===== config.mk =====
export PLATFORM = asap7
export DESIGN_NAME = input_arbiter
export DESIGN_NICKNAME = d
export VERILOG_FILES = /design/src/rtl/input_arbiter_pkg.sv /design/src/rtl/mem_pkg.sv /design/src/rtl/switch_pkg.sv /design/src/rtl/rr_arbiter.sv /design/src/rtl/input_arbiter.sv
export SDC_FILE = /design/constraint.sdc
export NUM_CORES = 1
export LEC_CHECK = 0
export ABC_AREA = 1
export BUFFER_PORTS_ARGS = -buffer_cell BUFx2_ASAP7_75t_R
export CORE_MARGIN = 0.75
export CORE_UTILIZATION = 35
export CORNER = WC
export CTS_CLUSTER_DIAMETER = 10
export DETAILED_ROUTE_END_ITERATION = 8
export SYNTH_ARGS = -nofsm -noshare
export SYNTH_HDL_FRONTEND = slang
export SYNTH_SLANG_ARGS = --single-unit

===== constraint.sdc =====
# times in ps, capacitances in fF
create_clock -name clk -period 500 [get_ports clk]
set_input_delay 25 -clock clk [delete_from_list [all_inputs] [get_ports clk]]
set_output_delay 25 -clock clk [all_outputs]
set_load 0.5 [all_outputs]

===== src/rtl/input_arbiter_pkg.sv =====
// Local types and helpers for the input arbiter.
package input_arbiter_pkg;
  typedef enum logic {FL_IDLE, FL_WAIT} fl_state_e;

  function automatic int unsigned rr_next(int unsigned p, int unsigned n);
    return (p + 1 >= n) ? 0 : p + 1;
  endfunction
endpackage


===== src/rtl/mem_pkg.sv =====
// Packet-memory geometry shared by writers and the memory itself.
package mem_pkg;
  localparam int unsigned ADDR_W     = 8;
  localparam int unsigned BLOCK_BITS = 32;
endpackage


===== src/rtl/switch_pkg.sv =====
// Switch-wide constants shared by the port datapath stages.
package switch_pkg;
  localparam int unsigned NUM_PORTS = 4;
  typedef logic [$clog2(NUM_PORTS)-1:0] port_idx_t;
endpackage


===== src/rtl/rr_arbiter.sv =====
// Combinational round-robin picker: first requester at or after ptr, with wrap.
module rr_arbiter #(
  parameter int unsigned N = 4,
  localparam int unsigned IdxW = (N > 1) ? $clog2(N) : 1
) (
  input  logic [N-1:0]    req,
  input  logic [IdxW-1:0] ptr,
  output logic [N-1:0]    gnt,
  output logic [IdxW-1:0] idx,
  output logic            valid
);

  int unsigned     c;
  logic [IdxW-1:0] cand;

  always_comb begin
    gnt   = '0;
    idx   = '0;
    valid = 1'b0;
    c     = 0;
    cand  = '0;
    for (int unsigned i = 0; i < N; i++) begin
      c    = (32'(ptr) + i) % N;
      cand = IdxW'(c);
      if (!valid && req[cand]) begin
        valid     = 1'b1;
        idx       = cand;
        gnt[cand] = 1'b1;
      end
    end
  end

endmodule


===== src/rtl/input_arbiter.sv =====
// Round-robin arbitration of port memory writes and free-list allocations.
// Optional INPUT_ARB_PERF_EN adds saturating per-port memory grant counters.
module input_arbiter
  import input_arbiter_pkg::*;
#(
  parameter int unsigned NUM_PORTS  = switch_pkg::NUM_PORTS,
  parameter int unsigned ADDR_W     = mem_pkg::ADDR_W,
  parameter int unsigned BLOCK_BITS = mem_pkg::BLOCK_BITS
) (
  input  logic                                  clk,
  input  logic                                  rst_n,
  input  logic [NUM_PORTS-1:0]                  port_mem_we_i,
  input  logic [NUM_PORTS-1:0][ADDR_W-1:0]      port_mem_addr_i,
  input  logic [NUM_PORTS-1:0][BLOCK_BITS-1:0]  port_mem_wdata_i,
  output logic [NUM_PORTS-1:0]                  port_mem_gnt_o,
  input  logic [NUM_PORTS-1:0]                  port_fl_req_i,
  output logic [NUM_PORTS-1:0]                  port_fl_gnt_o,
  output logic [ADDR_W-1:0]                     port_fl_block_idx_o,
  input  logic                                  mem_ready_i,
  output logic                                  mem_we_o,
  output logic [ADDR_W-1:0]                     mem_addr_o,
  output logic [BLOCK_BITS-1:0]                 mem_wdata_o,
  output logic                                  fl_alloc_req_o,
  input  logic                                  fl_alloc_gnt_i,
  input  logic [ADDR_W-1:0]                     fl_alloc_block_idx_i
`ifdef INPUT_ARB_PERF_EN
  ,
  output logic [NUM_PORTS-1:0][15:0]            port_mem_grant_cnt_o
`endif
);

  localparam int unsigned IdxW = (NUM_PORTS > 1) ? $clog2(NUM_PORTS) : 1;

  logic [IdxW-1:0]      mem_ptr, mem_win;
  logic [NUM_PORTS-1:0] mem_rr_gnt;
  logic                 mem_any, mem_fire;

  logic [IdxW-1:0]      fl_ptr, fl_win, fl_owner;
  logic [NUM_PORTS-1:0] fl_rr_gnt;
  logic                 fl_any, fl_fire;
  fl_state_e            fl_state;

  rr_arbiter #(.N(NUM_PORTS)) u_mem_rr (
    .req   (port_mem_we_i),
    .ptr   (mem_ptr),
    .gnt   (mem_rr_gnt),
    .idx   (mem_win),
    .valid (mem_any)
  );

  rr_arbiter #(.N(NUM_PORTS)) u_fl_rr (
    .req   (port_fl_req_i),
    .ptr   (fl_ptr),
    .gnt   (fl_rr_gnt),
    .idx   (fl_win),
    .valid (fl_any)
  );

  // Grants are suppressed while reset is asserted so nothing leaks in the reset cycle.
  assign mem_fire       = rst_n && mem_ready_i && mem_any;
  assign port_mem_gnt_o = mem_fire ? mem_rr_gnt : '0;

  assign fl_alloc_req_o      = rst_n && (fl_state == FL_WAIT) && port_fl_req_i[fl_owner];
  assign fl_fire             = fl_alloc_req_o && fl_alloc_gnt_i;
  assign port_fl_block_idx_o = fl_alloc_block_idx_i;

  always_comb begin
    port_fl_gnt_o = '0;
    if (fl_fire) port_fl_gnt_o[fl_owner] = 1'b1;
  end

  always_ff @(posedge clk) begin
    if (!rst_n) begin
      mem_we_o    <= 1'b0;
      mem_addr_o  <= '0;
      mem_wdata_o <= '0;
      mem_ptr     <= '0;
    end else if (mem_fire) begin
      mem_we_o    <= 1'b1;
      mem_addr_o  <= port_mem_addr_i[mem_win];
      mem_wdata_o <= port_mem_wdata_i[mem_win];
      mem_ptr     <= IdxW'(rr_next(32'(mem_win), NUM_PORTS));
    end else begin
      mem_we_o <= 1'b0;
    end
  end

  always_ff @(posedge clk) begin
    if (!rst_n) begin
      fl_state <= FL_IDLE;
      fl_owner <= '0;
      fl_ptr   <= '0;
    end else begin
      unique case (fl_state)
        FL_IDLE: begin
          if (fl_any) begin
            fl_owner <= fl_win;
            fl_state <= FL_WAIT;
          end
        end
        FL_WAIT: begin
          if (fl_fire) begin
            fl_ptr   <= IdxW'(rr_next(32'(fl_owner), NUM_PORTS));
            fl_state <= FL_IDLE;
          end else if (!port_fl_req_i[fl_owner]) begin
            // Owner withdrew before the free list answered: abort, pointer unchanged.
            fl_state <= FL_IDLE;
          end
        end
        default: fl_state <= FL_IDLE;
      endcase
    end
  end

`ifdef INPUT_ARB_PERF_EN
  always_ff @(posedge clk) begin
    for (int i = 0; i < NUM_PORTS; i++) begin
      if (!rst_n) begin
        port_mem_grant_cnt_o[i] <= '0;
      end else if (port_mem_gnt_o[i] && port_mem_grant_cnt_o[i] != 16'hFFFF) begin
        port_mem_grant_cnt_o[i] <= port_mem_grant_cnt_o[i] + 16'd1;
      end
    end
  end
`endif

  logic unused_fl_rr_gnt;
  assign unused_fl_rr_gnt = ^fl_rr_gnt;

endmodule


===== asap7_excerpts/config.mk =====
# Some lines of asap7/config.mk
# A value set with ?= is a default, which the design's own settings replace.
export DONT_USE_CELLS          = *x1p*_ASAP7* *xp*_ASAP7*
export DONT_USE_CELLS          += SDF* ICG*
export IO_PLACER_H             ?= M4
export IO_PLACER_V             ?= M5
export PLACE_DENSITY ?= 0.60
export MIN_ROUTING_LAYER       ?= M2
export MIN_CLK_ROUTING_LAYER   ?= M4
export MAX_ROUTING_LAYER       ?= M7

===== asap7_excerpts/tech.lef =====
# Some lines of asap7/lef/asap7_tech_1x_201209.lef
LAYER M1
  TYPE ROUTING ;
  DIRECTION VERTICAL ;
  PITCH 0.036 ;
  WIDTH 0.018 ;
END M1
LAYER M2
  TYPE ROUTING ;
  DIRECTION HORIZONTAL ;
  WIDTH 0.018 ;
  PITCH 0.045 0.036 ;
END M2
LAYER M3
  TYPE ROUTING ;
  DIRECTION VERTICAL ;
  PITCH 0.036 ;
  WIDTH 0.018 ;
END M3
LAYER M4
  TYPE ROUTING ;
  DIRECTION HORIZONTAL ;
  PITCH 0.048 ;
  WIDTH 0.024 ;
END M4
LAYER M5
  TYPE ROUTING ;
  DIRECTION VERTICAL ;
  PITCH 0.048 ;
  WIDTH 0.024 ;
END M5
LAYER M6
  TYPE ROUTING ;
  DIRECTION HORIZONTAL ;
  PITCH 0.064 ;
  WIDTH 0.032 ;
END M6
LAYER M7
  TYPE ROUTING ;
  DIRECTION VERTICAL ;
  PITCH 0.064 ;
  WIDTH 0.032 ;
  TYPE ROUTING ;
  DIRECTION VERTICAL ;
END M7
# Some lines of asap7/lef/asap7sc7p5t_28_R_1x_220121a.lef
SITE asap7sc7p5t
  CLASS CORE ;
  SIZE 0.054 BY 0.270 ;
END asap7sc7p5t

===== asap7_excerpts/setRC.tcl =====
# Some lines of asap7/setRC.tcl
# Resistance in kohm and capacitance in fF, per um of wire. Final timing uses extracted values instead.
set_layer_rc -layer M2 -resistance 4.62311E-02 -capacitance 1.84542E-01
set_layer_rc -layer M3 -resistance 3.63251E-02 -capacitance 1.53955E-01
set_layer_rc -layer M4 -resistance 2.03083E-02 -capacitance 1.89434E-01
set_layer_rc -layer M5 -resistance 1.93005E-02 -capacitance 1.71593E-01
set_layer_rc -layer M6 -resistance 1.18619E-02 -capacitance 1.76146E-01
set_layer_rc -layer M7 -resistance 1.25311E-02 -capacitance 1.47030E-01
set_wire_rc -signal -resistance 3.23151E-02 -capacitance 1.73323E-01
set_wire_rc -clock -resistance 5.13971E-02 -capacitance 1.44549E-01

===== asap7_excerpts/cells.lib =====
/* Parts of the Liberty data used for synthesis and timing (excerpt, values as in the source).
   Cells: for some kinds of gate, the type with the most total area after synthesis (run 1). It also
   covers part of the worst setup path after layout (run 1). Some of that path's arcs have their
   delay table, in full. The other tables are samples, cut to their first index points. All files
   have the units and conditions of the first. Everything else is left out. */
/* asap7/lib/NLDM/asap7sc7p5t_INVBUF_RVT_SS_nldm_220122.lib.gz */
library (asap7sc7p5t_INVBUF_RVT_SS_nldm_211120) {
  delay_model : table_lookup;
  capacitive_load_unit (1,ff);
  leakage_power_unit : "1pW";
  time_unit : "1ps";
  voltage_unit : "1V";
  nom_temperature : 100;
  nom_voltage : 0.63;
  operating_conditions (PVT_0P63V_100C) {
    process : 1;
    temperature : 100;
    voltage : 0.63;
  }
  lu_table_template (delay_template_7x7_x1) {
    variable_1 : input_net_transition;
    variable_2 : total_output_net_capacitance;
  }
  cell (BUFx2_ASAP7_75t_R) {
    area : 0.0729;
    pin (Y) {
      direction : output;
      function : "A";
      timing () {
        related_pin : "A";
        timing_sense : positive_unate;
        timing_type : combinational;
        cell_rise (delay_template_7x7_x1) {
          index_1 ("5, 10, 20, 40, 80, 160, 320");
          index_2 ("1.44, 2.88, 5.76, 11.52, 23.04, 46.08, 92.16");
          values ( \
            "24.4071, 29.7048, 39.3654, 58.0474, 95.0163, 168.819, 316.285", \
            "26.3042, 31.6256, 41.1868, 59.9505, 96.839, 170.67, 318.201", \
            "29.897, 35.1704, 44.8399, 63.53, 100.531, 174.337, 321.807", \
            "36.702, 41.9959, 51.6744, 70.2806, 107.291, 181.112, 328.579", \
            "46.8935, 52.3365, 62.1418, 80.8792, 117.768, 191.583, 339.081", \
            "60.9308, 66.7068, 76.5867, 95.437, 132.318, 205.994, 353.48", \
            "79.8397, 86.3696, 96.8407, 115.442, 152.355, 226.391, 373.977" \
          );
        }
      }
    }
    pin (A) {
      direction : input;
      capacitance : 0.5065;
    }
  }
  cell (INVx1_ASAP7_75t_R) {
    area : 0.04374;
    leakage_power () {
      value : 707.158;
    }
    pin (Y) {
      direction : output;
      function : "!A";
    }
    pin (A) {
      direction : input;
      capacitance : 0.578766;
    }
  }
}
/* asap7/lib/NLDM/asap7sc7p5t_OA_RVT_SS_nldm_211120.lib.gz */
library (asap7sc7p5t_OA_RVT_SS_nldm_211120) {
  lu_table_template (delay_template_7x7_x1) {
    variable_1 : input_net_transition;
    variable_2 : total_output_net_capacitance;
  }
  power_lut_template (power_template_7x7_x1) {
    variable_1 : input_transition_time;
    variable_2 : total_output_net_capacitance;
  }
  cell (OAI21x1_ASAP7_75t_R) {
    area : 0.11664;
    leakage_power () {
      value : 1909.21;
    }
    pin (Y) {
      direction : output;
      function : "(!A1 * !A2) + (!B)";
      timing () {
        related_pin : "A2";
        timing_sense : negative_unate;
        timing_type : combinational;
        cell_rise (delay_template_7x7_x1) {
          index_1 ("5, 10, 20, 40, 80, 160, 320");
          index_2 ("0.72, 1.44, 2.88, 5.76, 11.52, 23.04, 46.08");
          values ( \
            "15.0176, 19.6374, 28.8024, 47.0691, 83.5024, 156.346, 302.021", \
            "16.3733, 20.9956, 30.1969, 48.4706, 84.9119, 157.78, 303.42", \
            "18.913, 23.5581, 32.7193, 51.0865, 87.5827, 160.341, 305.983", \
            "23.016, 28.2691, 37.8724, 56.1437, 92.663, 165.4, 311.097", \
            "28.5238, 35.1494, 46.5346, 66.335, 102.907, 175.657, 321.127", \
            "35.9965, 44.2445, 58.6975, 82.664, 122.738, 195.824, 341.827", \
            "45.8572, 56.72, 75.1071, 105.351, 154.094, 237.068, 381.341" \
          );
        }
      }
      internal_power () {
        related_pin : "B";
        when : "(!A1 * A2)";
        rise_power (power_template_7x7_x1) {
          index_1 ("5, 10");
          index_2 ("0.72, 1.44, 2.88");
          values ( \
            "0.260313, 0.26357, 0.266428", \
            "0.255686, 0.258936, 0.263544" \
          );
        }
      }
    }
    pin (A1) {
      direction : input;
      capacitance : 1.02824;
    }
    pin (A2) {
      direction : input;
      capacitance : 0.874367;
    }
    pin (B) {
      direction : input;
      capacitance : 1.16756;
    }
  }
}
/* asap7/lib/NLDM/asap7sc7p5t_SEQ_RVT_SS_nldm_220123.lib */
library (asap7sc7p5t_SEQ_RVT_SS_nldm_220123) {
  cell (DFFHQNx1_ASAP7_75t_R) {
    area : 0.2916;
    leakage_power () {
      value : 3148.24;
    }
    pin (QN) {
      direction : output;
      function : "IQN";
    }
    pin (CLK) {
      direction : input;
      capacitance : 0.446638;
    }
    pin (D) {
      direction : input;
      capacitance : 0.524726;
    }
    ff (IQN,IQNN) {
      clocked_on : "CLK";
      next_state : "!D";
    }
  }
}
/* asap7/lib/NLDM/asap7sc7p5t_SIMPLE_RVT_SS_nldm_211120.lib.gz */
library (asap7sc7p5t_SIMPLE_RVT_SS_nldm_211120) {
  cell (AND2x2_ASAP7_75t_R) {
    area : 0.08748;
    leakage_power () {
      value : 2258.46;
    }
    pin (Y) {
      direction : output;
      function : "(A * B)";
    }
    pin (A) {
      direction : input;
      capacitance : 0.447496;
    }
    pin (B) {
      direction : input;
      capacitance : 0.490388;
    }
  }
}

# Cells and area after synthesis (run 1), for the excerpt's cell types
[synth_cell_usage]
columns = ["cell_type", "n", "area_um2"]
rows = [
  ["OAI21x1", 175, 20.412],
  ["DFFHQNx1", 48, 13.997],
  ["AND2x2", 91, 7.961],
  ["INVx1", 146, 6.386],
  ["BUFx2", 23, 1.677],
  ["other types (23)", 214, 20.951],
  ["total", 697, 71.384],
]

# Slew, load and delay along the final worst setup path (run 1)
# Loads are pin plus wire capacitance. Wire resistance can move a delay away from a plain table lookup.
[layout_path_start]
path_kind = "reg2reg"
launch_clock_arrival_ps = 86.7
[layout_arcs]
columns = ["cell_type", "pins", "edges", "input_wire_delay_ps", "input_slew_ps", "fanout", "load_cap_fF", "arc_delay_ps"]
rows = [
  ["DFFHQNx1", "CLK -> QN", "rise -> fall", 0.0, 43.4, 2, 1.89, 94.4],
  ["BUFx6f", "A -> Y", "fall -> fall", 0.1, 45.6, 6, 8.47, 42.7],
  ["XOR2x2", "B -> Y", "fall -> rise", 1.1, 23.6, 3, 2.94, 60.6],
  ["BUFx3", "A -> Y", "rise -> rise", 0.3, 30.4, 1, 1.12, 29.8],
  ["NAND2x1", "A -> Y", "rise -> fall", 0.1, 12.6, 1, 0.51, 11.7],
  ["AND2x2", "B -> Y", "fall -> fall", 0.0, 19.7, 2, 1.98, 35.3],
  ["NOR2x1", "A -> Y", "fall -> rise", 0.1, 18.2, 2, 1.25, 21.3],
  ["BUFx2", "A -> Y", "rise -> rise", 0.1, 29.1, 1, 1.22, 32.1],
  ["OAI21x1", "A1 -> Y", "rise -> fall", 0.1, 15.3, 3, 3.03, 23.7],
  ["BUFx6f", "A -> Y", "fall -> fall", 0.2, 38.2, 9, 15.39, 46.0],
  ["BUFx4f", "A -> Y", "fall -> fall", 3.6, 37.3, 1, 1.41, 35.1],
  ["BUFx4f", "A -> Y", "fall -> fall", 0.2, 11.5, 7, 7.22, 34.6],
  ["OAI21x1", "A2 -> Y", "fall -> rise", 0.7, 26.2, 1, 0.93, 21.6],
  ["OAI21x1", "A2 -> Y", "rise -> fall", 0.1, 26.9, 1, 1.18, 18.5],
  ["OAI21x1", "A2 -> Y", "fall -> rise", 0.1, 20.7, 1, 0.62, 18.4],
]
[layout_capture]
t_arrival_ps = 619.6
t_required_ps = 567.6
path_slack_ps = -52.0

==> results of run 1 <==
## layout make-up
type	instances	area, um2	share of cell area
multi-input combinational	451	46.0	0.419
tap	104	3.03	0.0276
sequential	48	14.0	0.127
clock buffer	8	1.50	0.0137
timing repair buffer	465	38.8	0.353
inverter	148	6.63	0.0603
## Yosys cell counts, types with 4 or more instances
master	instances
OAI21x1_ASAP7_75t_R	175
AND2x2_ASAP7_75t_R	91
OR2x2_ASAP7_75t_R	4
NOR2x1_ASAP7_75t_R	65
NAND2x1_ASAP7_75t_R	29
BUFx6f_ASAP7_75t_R	10
AND3x1_ASAP7_75t_R	9
DFFHQNx1_ASAP7_75t_R	48
OR3x1_ASAP7_75t_R	43
BUFx3_ASAP7_75t_R	12
OA21x2_ASAP7_75t_R	8
AOI21x1_ASAP7_75t_R	8
BUFx2_ASAP7_75t_R	23
INVx1_ASAP7_75t_R	146
AO21x1_ASAP7_75t_R	8
## logic make-up (layout without fill, tap and decap cells)
group | after synthesis | count (layout) | share of synthesized area
AND/OR/NAND/NOR | 246 | 246 | 0.306
buffers and inverters | 198 | 621 | 0.165
XOR/XNOR | 3 | 3 | 0.00674
AO/OA/AOI/OAI | 202 | 202 | 0.327
flip-flops | 48 | 48 | 0.196
## registers in the layout, indices dropped and copies added (netlist names)
signal,flops
mem_wdata_o,32
mem_addr_o,8
fl_owner,2
fl_ptr,2
mem_ptr,2
fl_state,1
mem_we_o,1
## stage by stage
stage	cells	util	total power, uW
2_1_floorplan	697	-	987
3_3_place_gp	1018	0.451	1120
3_5_place_dp	1018	0.451	1120
4_1_cts	1216	0.540	1340
5_1_grt	1224	0.549	1460
6_report	1224	0.549	1400
## worst max-delay path, stage by stage (launching register included)
cell and delay (ps):
DFFHQNx1_ASAP7_75t_R 94, BUFx6f_ASAP7_75t_R 43, XOR2x2_ASAP7_75t_R 61, BUFx3_ASAP7_75t_R 30
NAND2x1_ASAP7_75t_R 12, AND2x2_ASAP7_75t_R 35, NOR2x1_ASAP7_75t_R 21, BUFx2_ASAP7_75t_R 32
OAI21x1_ASAP7_75t_R 24, BUFx6f_ASAP7_75t_R 46, BUFx4f_ASAP7_75t_R 35, BUFx4f_ASAP7_75t_R 35
OAI21x1_ASAP7_75t_R 22, OAI21x1_ASAP7_75t_R 19, OAI21x1_ASAP7_75t_R 18
## final timing paths
kind | from | endpoint | depth (start not counted)
worst max register to register | mem_ptr[0] | mem_addr_o[2] | 14
worst min-delay path | fl_alloc_gnt_i | fl_ptr[1] | 4
worst min register to register | mem_wdata_o[7] | mem_wdata_o[7] | 2
worst max-delay path | mem_ptr[0] | mem_addr_o[2] | 14
## power groups by stage
stage	Sequential [uW]	Combinational (uW)	Clock [uW]
floorplan	197	791	0
global placement	200	918	0
detailed placement	200	922	0
CTS	195	1060	82.3
global route	198	1180	85.0
finish	195	1120	80.2
## layout by cell type, fill, tap and decap left out, types with 3 or more instances in the layout
| cell type | instances |
|---|---|
| AND2x2_ASAP7_75t_R | 90 |
| AND3x1_ASAP7_75t_R | 9 |
| AO21x1_ASAP7_75t_R | 8 |
| AOI21x1_ASAP7_75t_R | 8 |
| BUFx12f_ASAP7_75t_R | 16 |
| BUFx2_ASAP7_75t_R | 407 |
| BUFx3_ASAP7_75t_R | 19 |
| BUFx4_ASAP7_75t_R | 5 |
| BUFx4f_ASAP7_75t_R | 7 |
| BUFx6f_ASAP7_75t_R | 16 |
| DFFHQNx1_ASAP7_75t_R | 48 |
| INVx1_ASAP7_75t_R | 143 |
| INVx2_ASAP7_75t_R | 3 |
| NAND2x1_ASAP7_75t_R | 25 |
| NAND2x2_ASAP7_75t_R | 5 |
| NOR2x1_ASAP7_75t_R | 63 |
| OA21x2_ASAP7_75t_R | 8 |
| OAI21x1_ASAP7_75t_R | 175 |
| OR2x2_ASAP7_75t_R | 4 |
| OR3x1_ASAP7_75t_R | 43 |
## metal layers
metal | GRT usage | part of all wire | wire length (um) | vias up
M3 | 0.205 | 0.46 | 946 | 420
M1 | - | - | - | 2999
M6 | 0 | 0 | 0 | 0
M5 | 0.0301 | 0.060 | 123 | 2
M7 | 0 | 0 | 0 | -
M4 | 0.0321 | 0.097 | 198 | 142
M2 | 0.220 | 0.38 | 767 | 3550
## timing repair
item | CTS | global route
hold buffers | 163 | 0
gates cloned | 7 | 3
pin swaps | 14 | 16
endpoints found under the hold margin | 43 | 0
setup buffers | 20 | 5
setup endpoints to repair | 48 | 49
resized for setup | 49 | 24
==> impl_results.md, run 1 <==
- Critical path launch point type: register
- Remaining max-slew budget at the tightest pin: 0.220
- Minimum hold slack: 13.5 ps
- IO Pins: 238
- GRT Residual Overflow: 0
- Worst setup skew after layout: 4.95 ps
- Post-DP Area: 90.3 um2
- Sum of net half-perimeters after detailed placement: 1420 um
- Nets: 1,299
- Worst vdd ir: 0.00409 V
- CTS Buf Count: 5
- TNS Setup: -1766 ps
- Combinational group share of total power: 0.803
- Power Internal: 767 uW
- Global placement routability congestion: 0.556
- Minimum setup slack in the final design: -52.0 ps
- Fraction of layout instances using a drive strength above 1: 0.528
- Netlist area before placement: 71.4 um2
- Final critical delay including setup and external delays: 552 ps
- Final setup violating endpoints: 44
- Layout filler cell count: 1,077
- Synthesis-to-layout area growth: 54.0%
- IO Port Bufs: 221
- Achievable Freq: 1810 MHz
- Warning count from the yosys run: 1
- Clock root buffer: BUFx4_ASAP7_75t_R
- Synth async-reset ratio: 0
- Portion of the clock cycle consumed by the worst path in the final layout: 1.10
- Global-route total usage across every layer: 0.100
- First-pass GRT wire length: 3250 um
- Net switching fraction of the power: 0.449
- Number of max-cap violations: 0
- DRT Wirelength: 2040 um
- Worst endpoint data arrival time: 620 ps
- Post-placement setup slack: -13.0 ps
- Area share of the largest cell type after synthesis: 0.286
- Area of the core: 200 um2
- Worst-path maximum fanout: 9
- Leading cell types by total area after synthesis: OAI21x1_ASAP7_75t_R 29%, DFFHQNx1_ASAP7_75t_R 20%, AND2x2_ASAP7_75t_R 11%
- Initial cell density of the core: 0.357
- Flop and latch count out of synthesis: 48
- Worst-Skew Late Latency: 87 ps
- Outcome: complete, but fails checks
- Standard-cell row count: 52
- Total via count in the routed design: 7,113
- Total leakage power: 1.42 uW
- Required arrival time at the worst endpoint: 568 ps
- Fraction of the yosys area taken by sequential cells: 0.196
- Nature of the critical path endpoint: register
- Sequential power share: 0.140
- Via count of the first global-routing pass: 7,143
- Measured slew at the worst slew-check pin: 250 ps
- Leading register cell type out of synthesis: DFFHQNx1_ASAP7_75t_R
- Diodes inserted: 0
- Start-to-end type of the worst setup path: register to register
- Vias per std cell: 5.81
- Pin count of the biggest net entering global routing: 43
- Residual DRC: 0
- Setup repair after global routing missed its margin: yes
- Switching power: 626 uW
- Net count after synthesis: 877
- Clock transition time at the flip-flop clock pins of the worst setup and hold paths: 43 ps
- TritonCTS clock tree: done
- Htree depth: 2
- CTS max path bufs: 2
- Die area: 249 um2
- Final standard cell area without fillers: 110 um2
- Final-report max-slew violation count: 0
- Class of the tightest hold or removal check: primary input to register
- FF-to-FF setup slack: -52 ps
- Library cells used by synthesis: 28
- Vertical extent of the die: 15.8 um
- Failing checks: setup timing
- Number of iterations in the first detailed-routing pass: 4
- Count of antenna-violating nets left after detailed routing: 0
- Power density of the placed cells: 12,700 nW/um2
- Gate count of the mapped netlist: 697
- Syn Area/Cell: 0.102 um2
- Number of clock sinks seen by CTS: 48
- Average wire length per cell after detail routing: 1.66 um
- Share of power burned in the clock network: 0.058
- Yosys top cell by area: OAI21x1_ASAP7_75t_R
- Number of hold violations in the final report: 0
- Die W: 15.8 um
- Number of violations reported at the end of detailed-routing iteration 0: 61
(Power assumes the default switching activity.)
==> inputs of run 2 (changes only) <==
--- a/config.mk
+++ b/config.mk
@@ -14,4 +14,6 @@
 export DETAILED_ROUTE_END_ITERATION = 8
 export SYNTH_ARGS = -nofsm -noshare
 export SYNTH_HDL_FRONTEND = slang
+export SYNTH_HIERARCHICAL = 1
+export SYNTH_MINIMUM_KEEP_SIZE = 0
 export SYNTH_SLANG_ARGS = --single-unit
==> run 2 against run 1 <==
The run still ends with setup timing unresolved. Register-to-register slack got worse by 12 ps. Wire length decreased by 6.5%. Clock power decreased by 25%. Via count decreased by 12%. Clock skew increased by 1.9 ps. First-iteration DRC count increased by 1.6%. Global-route usage decreased by 0.65 points. Final area decreased by 11%. Flip-flop and latch count unchanged. Core utilization decreased by 4.1 points. Sequential power decreased by 36%. Final cell count decreased by 18%. Critical endpoint is now mem_ptr[1].
==> impl_results.md, run 2 <==
- Clock root buffer: BUFx4_ASAP7_75t_R
- Worst hold path startpoint: fl_alloc_gnt_i
- Measured slew at the worst slew-check pin: 153 ps (-96.7 ps)
- Most common cell after layout, fill and taps aside: BUFx2_ASAP7_75t_R
- First-pass GRT wire length: 2950 um (-9.0%)
- Achievable Freq: 1770 MHz (-2.2%)
- Setup repair after global routing missed its margin: yes
- Global-route total usage across every layer: 0.0937 (-0.00650)
- Cell repeated most along the worst path: BUFx6f_ASAP7_75t_R
- FF-to-FF setup slack: -64 ps (-12 ps)
- Die W: 15.6 um (-1.4%)
- Required arrival time at the worst endpoint: 572 ps (+4 ps)
- Netlist area before placement: 69.2 um2 (-3.0%)
- Flip-flop count of the largest register, all copies and words added: 32 (unchanged)
- Tot Pwr: 571 uW (-59%)
- GRT Residual Overflow: 0 (unchanged)
- Area taken by multi-input logic gates: 48.6 um2 (+5.5%)
- Crit-path max cell delay: 87 ps (-7 ps)
- Fraction of layout instances using a drive strength above 1: 0.469 (-0.0587)
- Final critical delay including setup and external delays: 564 ps (+12.4 ps)
- Sequence of cells on the critical path: INVx2 -> BUFx6f -> INVx8 -> BUFx6f -> NAND2x2 -> NAND2x1 -> NOR2x1 -> AOI21x1 -> BUFx3 -> BUFx6f -> NAND3x2 -> NAND2x2 -> BUFx3 -> XNOR2x2 -> NAND2x1 -> OA211x2
- CTS max path bufs: 2 (unchanged)
- Vertical extent of the die: 15.6 um (-1.4%)
- Number of clock sinks seen by CTS: 48 (unchanged)
- Failing checks: setup timing
- DRT Wirelength: 1900 um (-6.5%)
- Layout filler cell count: 1,116 (+3.6%)
- Number of violations reported at the end of detailed-routing iteration 0: 62 (+1.6%)
- Residual DRC: 0 (unchanged)
- Post-route insts no fill: 1,006 (-18%)
- Die area: 242 um2 (-2.7%)
- Total leakage power: 1.26 uW (-11%)
- Register with the highest flop count: mem_wdata_o
- # placed instances: 970 (-4.7%)
- Htree depth: 2 (unchanged)
- Worst-path maximum fanout: 8 (-1)
- Number of hold violations in the final report: 0 (unchanged)
- Via count of the first global-routing pass: 6,098 (-15%)
- Global placement routability congestion: 0.556 (-0.11%)
- Sequential cell area in the final layout: 14.0 um2 (unchanged)
- Initial cell density of the core: 0.358 (+0.00150)
- Nature of the critical path endpoint: register
- Cell count of the worst reg-to-reg path: 16 (+2)
- Synthesis-to-layout area growth: 42.1%
- Number of max-cap violations: 0 (unchanged)
- Count of antenna-violating nets left after detailed routing: 0 (unchanged)
- Final standard cell area without fillers: 98.4 um2 (-11%)
- Warning count from the yosys run: 34 (+33)
- TritonCTS clock tree: done
- Minimum hold slack: 15.4 ps (+1.91 ps)
- Final-report max-slew violation count: 0 (unchanged)
- Pin count of the biggest net entering global routing: 28 (-35%)
- Area of the core: 193 um2 (-3.4%)
- Reg-to-reg critical path endpoint: mem_ptr[1]
- Most used cells in the layout excluding fill and tap cells: 246 x BUFx2_ASAP7_75t_R, 122 x AO21x1_ASAP7_75t_R, 95 x NAND2x1_ASAP7_75t_R, 59 x INVx1_ASAP7_75t_R, 54 x AOI21x1_ASAP7_75t_R
- Final setup violating endpoints: 45 (+2.3%)
- Worst-Skew Late Latency: 87 ps (about the same)
- IO Port Bufs: 221 (unchanged)
- Standard-cell row count: 51 (-1.9%)
- Worst setup skew after layout: 6.88 ps (+1.93 ps)
- Outcome: complete, but fails checks
- Hold path cells: 4 (unchanged)
- Nets: 1,083 (-17%)
- CTS Buf Count: 5 (unchanged)
- IO Pins: 238 (unchanged)
- TNS Setup: -2559 ps (-792 ps)
- Average wire length per cell after detail routing: 1.89 um (+14%)
- Clock transition time at the flip-flop clock pins of the worst setup and hold paths: 45 ps (+2 ps)
- Vias per std cell: 6.24 (+7.3%)
- Start-to-end type of the worst setup path: register to register
- Sum of net half-perimeters after detailed placement: 1480 um (+4.2%)
- Remaining max-slew budget at the tightest pin: 0.522 (+0.302)
- Regs by FF count: mem_wdata_o: 32 flops, mem_addr_o: 8 flops
- Class of the tightest hold or removal check: primary input to register
- Worst vdd ir: 0.00195 V (-52%)
- Max stage delay cell, worst path: DFFHQNx1_ASAP7_75t_R
- Critical path launch point type: register
- Total via count in the routed design: 6,274 (-12%)
- Worst R2R Start: mem_ptr[0]
- Gate count of the mapped netlist: 649 (-6.9%)
- Minimum setup slack in the final design: -64.4 ps (-12.4 ps)
- Worst endpoint data arrival time: 636 ps (+17 ps)
- Hold Path Sink: fl_state
- Net count after synthesis: 829 (-5.5%)
- Power density of the placed cells: 5810 nW/um2 (-54%)
- Diodes inserted: 0 (unchanged)
- Post-DP Area: 88.5 um2 (-2.0%)
- Number of iterations in the first detailed-routing pass: 4 (unchanged)
- Syn Area/Cell: 0.107 um2 (+4.2%)
- Portion of the clock cycle consumed by the worst path in the final layout: 1.13 (+0.0248)
-- run 2: layout make-up --
cell class | count | area share
repair inverters | 2 | 0.00311
flip-flops and latches | 48 | 0.142
repair buffers | 305 | 0.283
multi-input cells | 469 | 0.494
well taps | 102 | 0.0302
clock buffers | 7 | 0.00934
clock inverters | 1 | 0.00104
inverters | 72 | 0.0374
-- run 2: power by group --
group / leakage [uW] / switching (uW) / internal (uW)
clock: 0.0185 / 31.8 / 28.4
combinational: 1.11 / 179 / 206
sequential: 0.131 / 6.01 / 119
-- run 2: critical path: cells and delay by family, from the launching register on --
family                 cells  cell delay, ps
AO/OA/AOI/OAI              2              69
buffers and inverters      7             207
XOR/XNOR                   1              53
flip-flops                 1              87
AND/OR/NAND/NOR            6             130
-- run 2: worst max-delay path by stage --
stage                    start               to  slack (ps)
detailed placement  mem_ptr[0]  mem_wdata_o[13]         -60
finish              mem_ptr[0]       mem_ptr[1]         -64
floorplan           mem_ptr[0]       mem_ptr[1]         -47
global route        mem_ptr[0]    mem_addr_o[6]         -81
global placement    mem_ptr[0]  mem_wdata_o[13]         -55
CTS                 mem_ptr[0]  mem_wdata_o[19]         -62
-- run 2: stage by stage --
stage                util  worst slack (ps)
floorplan               -             -46.8
global placement    0.458             -55.0
detailed placement  0.458             -59.6
CTS                 0.495             -62.1
global route        0.509             -81.3
finish              0.509             -64.4
-- run 2: repair_timing --
item / 4_1_cts / 5_1_grt
pin swaps: 28 / 10
gates resized for setup: 79 / 50
setup buffers: 12 / 2
hold endpoints to repair: 3 / 0
cloned: 9 / 3
endpoints found under the setup margin: 46 / 48
hold buffers: 2 / 0
-- run 2: layer usage --
metal  wire, um  GRT usage  vias up
M3          839      0.177      357
M6            2    0.00131        0
M1            -          -     2596
M5          122     0.0374        4
M4          180     0.0354      155
M7            0          0        -
M2          758      0.209     3162
==> inputs of run 3 (changes only) <==
==> constraint.sdc (replaced) <==
# times in ps, capacitances in fF
create_clock -name clk -period 600 [get_ports clk]
set_input_delay 30 -clock clk [delete_from_list [all_inputs] [get_ports clk]]
set_output_delay 30 -clock clk [all_outputs]
set_load 0.5 [all_outputs]
==> run 3 against run 2 <==
Final area is 9.0% lower. Core utilization is 4.6 points lower. Worst setup slack better by 80 ps. Register-to-register slack better by 89 ps. Largest cell class unchanged. The flow now finishes without violations. Worst hold slack better by 6.2 ps. Wire length is 3.9% lower. Clock power is 30% lower.
==> impl_results.md, run 3 (synthesis results as in run 2) <==
- Worst vdd ir: 0.00120 V (-38%)
- TNS Setup: 0 ps (+2559 ps)
- Global placement routability congestion: 0.565 (+1.7%)
- Class of the tightest hold or removal check: primary input to register
- Area taken by multi-input logic gates: 46.2 um2 (-4.9%)
- Number of violations reported at the end of detailed-routing iteration 0: 99 (+60%)
- Required arrival time at the worst endpoint: 570 ps (-2 ps)
- Synthesis-to-layout area growth: 29.3%
- Most used cells in the layout excluding fill and tap cells: 247 x BUFx2_ASAP7_75t_R, 122 x AO21x1_ASAP7_75t_R, 115 x NAND2x1_ASAP7_75t_R, 60 x INVx1_ASAP7_75t_R, 54 x AOI21x1_ASAP7_75t_R
- Final setup violating endpoints: 0 (-100%)
- Via count of the first global-routing pass: 5,959 (-2.3%)
- Worst setup skew after layout: 3.41 ps (-3.47 ps)
- Standard-cell row count: 51 (unchanged)
- Hold path cells: 3 (-1)
- Average wire length per cell after detail routing: 1.87 um (-0.94%)
- Sum of net half-perimeters after detailed placement: 1410 um (-5.0%)
- Combinational group share of total power: 0.639 (-0.037)
- Nets: 1,054 (-2.7%)
- Final standard cell area without fillers: 89.5 um2 (-9.0%)
- Wire length on M3: 815 um (-2.9%)
- Measured slew at the worst slew-check pin: 174 ps (+20.6 ps)
- Most common cell after layout, fill and taps aside: BUFx2_ASAP7_75t_R
- Post-route insts no fill: 976 (-3.0%)
- Number of iterations in the first detailed-routing pass: 2 (-2)
- Count of antenna-violating nets left after detailed routing: 0 (unchanged)
- FF-to-FF setup slack: 25 ps (+89 ps)
- Power density of the placed cells: 4550 nW/um2 (-22%)
- Clock transition time at the flip-flop clock pins of the worst setup and hold paths: 40 ps (-6 ps)
- Worst-Skew Late Latency: 84 ps (-4 ps)
- Area of the core: 193 um2 (unchanged)
- Die area: 242 um2 (unchanged)
- Total via count in the routed design: 6,075 (-3.2%)
- Post-DP Area: 85.9 um2 (-3.0%)
- Pin count of the biggest net entering global routing: 49 (+75%)
- Worst-path maximum fanout: 12 (+4)
- Number of hold violations in the final report: 0 (unchanged)
- IO Port Bufs: 221 (unchanged)
- Amount of wire on M4 after detailed routing: 192 um (+6.7%)
- GRT Residual Overflow: 0 (unchanged)
- Initial cell density of the core: 0.358 (unchanged)
- Layout filler cell count: 1,119 (+0.27%)
- Worst endpoint data arrival time: 554 ps (-82 ps)
- Cell count of the worst reg-to-reg path: 15 (-1)
- IO Pins: 238 (unchanged)
- Worst R2R Start: mem_ptr[0]
- Start-to-end type of the worst setup path: register to output pin
- Remaining max-slew budget at the tightest pin: 0.458 (-0.0643)
- # placed instances: 944 (-2.7%)
- Final standard cell utilization of the core: 0.463 (-0.0456)
- Flip-flop count of the largest register, all copies and words added: 32 (unchanged)
- Vias per std cell: 6.22 (-0.20%)
- Total leakage power: 1.07 uW (-15%)
- Clock root buffer: BUFx4_ASAP7_75t_R
- Tot Pwr: 407 uW (-29%)
- Register with the highest flop count: mem_wdata_o
- TritonCTS clock tree: done
- DRT M2 WL: 695 um (-8.3%)
- DRT Wirelength: 1830 um (-3.9%)
- Number of max-cap violations: 0 (unchanged)
- CTS max path bufs: 2 (unchanged)
- Diodes inserted: 0 (unchanged)
- First-pass GRT wire length: 2760 um (-6.5%)
- Power Internal: 247 uW (-30%)
- Portion of the clock cycle consumed by the worst path in the final layout: 0.973
- Regs by FF count: mem_wdata_o: 32 flops, mem_addr_o: 8 flops
- Nature of the critical path endpoint: output pin
- Achievable Freq: 1710 MHz
- Hold Path Sink: fl_ptr[0]
- Final critical delay including setup and external delays: 584 ps
- Switching power: 159 uW (-27%)
- Global-route total usage across every layer: 0.0877 (-0.00601)
- Htree depth: 2 (unchanged)
- Critical path launch point type: register
- Fraction of layout instances using a drive strength above 1: 0.427 (-0.0423)
- Reg-to-reg critical path endpoint: mem_wdata_o[15]
- Net switching fraction of the power: 0.391 (+0.0118)
- Residual DRC: 0 (unchanged)
- Final-report max-slew violation count: 0 (unchanged)
- CTS Buf Count: 5 (unchanged)
- Worst hold path startpoint: rst_n
- Share of power burned in the clock network: 0.104 (about the same)
- Outcome: complete, no violations
- Number of clock sinks seen by CTS: 48 (unchanged)
- Sequential power share: 0.257 (+0.038)
- Sequential cell area in the final layout: 14.0 um2 (unchanged)
- Vertical extent of the die: 15.6 um (unchanged)
- Die W: 15.6 um (unchanged)
[run 3: power by group through the flow]
stage	combinational (uW)	sequential, uW	clock (uW)
floorplan	200	106	0
global placement	250	108	0
detailed placement	250	108	0
CTS	253	105	43.2
global route	276	105	45.5
finish	260	105	42.2
[run 3: worst max path at each step]
stage	slack [ps]	to	start	depth (start not counted)
after global placement	14	mem_addr_o[5]	mem_ptr[0]	13
after detailed placement	11	mem_addr_o[5]	mem_ptr[0]	13
after CTS	0.3	port_mem_gnt_o[3]	mem_ptr[0]	12
after global routing	-5	port_mem_gnt_o[1]	mem_ptr[0]	13
final	16	port_mem_gnt_o[3]	mem_ptr[0]	13
after floorplan	29	mem_addr_o[0]	mem_ptr[0]	16
[run 3: repair_timing]
action | in CTS | in global routing
setup buffers | 7 | 12
resized for setup | 5 | 16
gates cloned | 0 | 4
endpoints found under the hold margin | 2 | 0
setup endpoints to repair | 4 | 45
pin swaps | 4 | 7
hold buffers | 2 | 0
[run 3: critical path, cell delays in order, from the launching register on]
cell and delay (ps):
DFFHQNx1_ASAP7_75t_R 85, INVx2_ASAP7_75t_R 19, BUFx6f_ASAP7_75t_R 34, INVx8_ASAP7_75t_R 19, NAND2x1_ASAP7_75t_R 17, NAND2x1_ASAP7_75t_R 28
NAND2x1_ASAP7_75t_R 23, AOI21x1_ASAP7_75t_R 32, INVx3_ASAP7_75t_R 17, OR2x4_ASAP7_75t_R 49, AND3x4_ASAP7_75t_R 49, BUFx16f_ASAP7_75t_R 38
AND2x2_ASAP7_75t_R 30, BUFx2_ASAP7_75t_R 27
[run 3: stage by stage]
step / hold WS [ps] / setup WS, ps
finish: 21.6 / 16.0
global route: 20.1 / -4.72
CTS: 20.2 / 0.318
detailed placement: 60.0 / 11.3
global placement: 60.0 / 13.5
floorplan: 63.3 / 29.1
[run 3: cell type report]
cell class / count / area share
clock buffer: 7 / 0.00879
multi-input combinational: 469 / 0.516
tap: 102 / 0.0332
timing repair buffer: 277 / 0.246
sequential: 48 / 0.156
inverter: 72 / 0.0396
timing repair inverter: 1 / 0.000651
[run 3: metal layers]
layer / up-vias / part of all wire / global-route usage
M3: 337 / 0.45 / 0.165
M2: 3051 / 0.38 / 0.187
M6: 0 / 0 / 0.000525
M5: 4 / 0.068 / 0.0355
M7: - / 0 / 0
M4: 144 / 0.11 / 0.0422
M1: 2539 / - / -
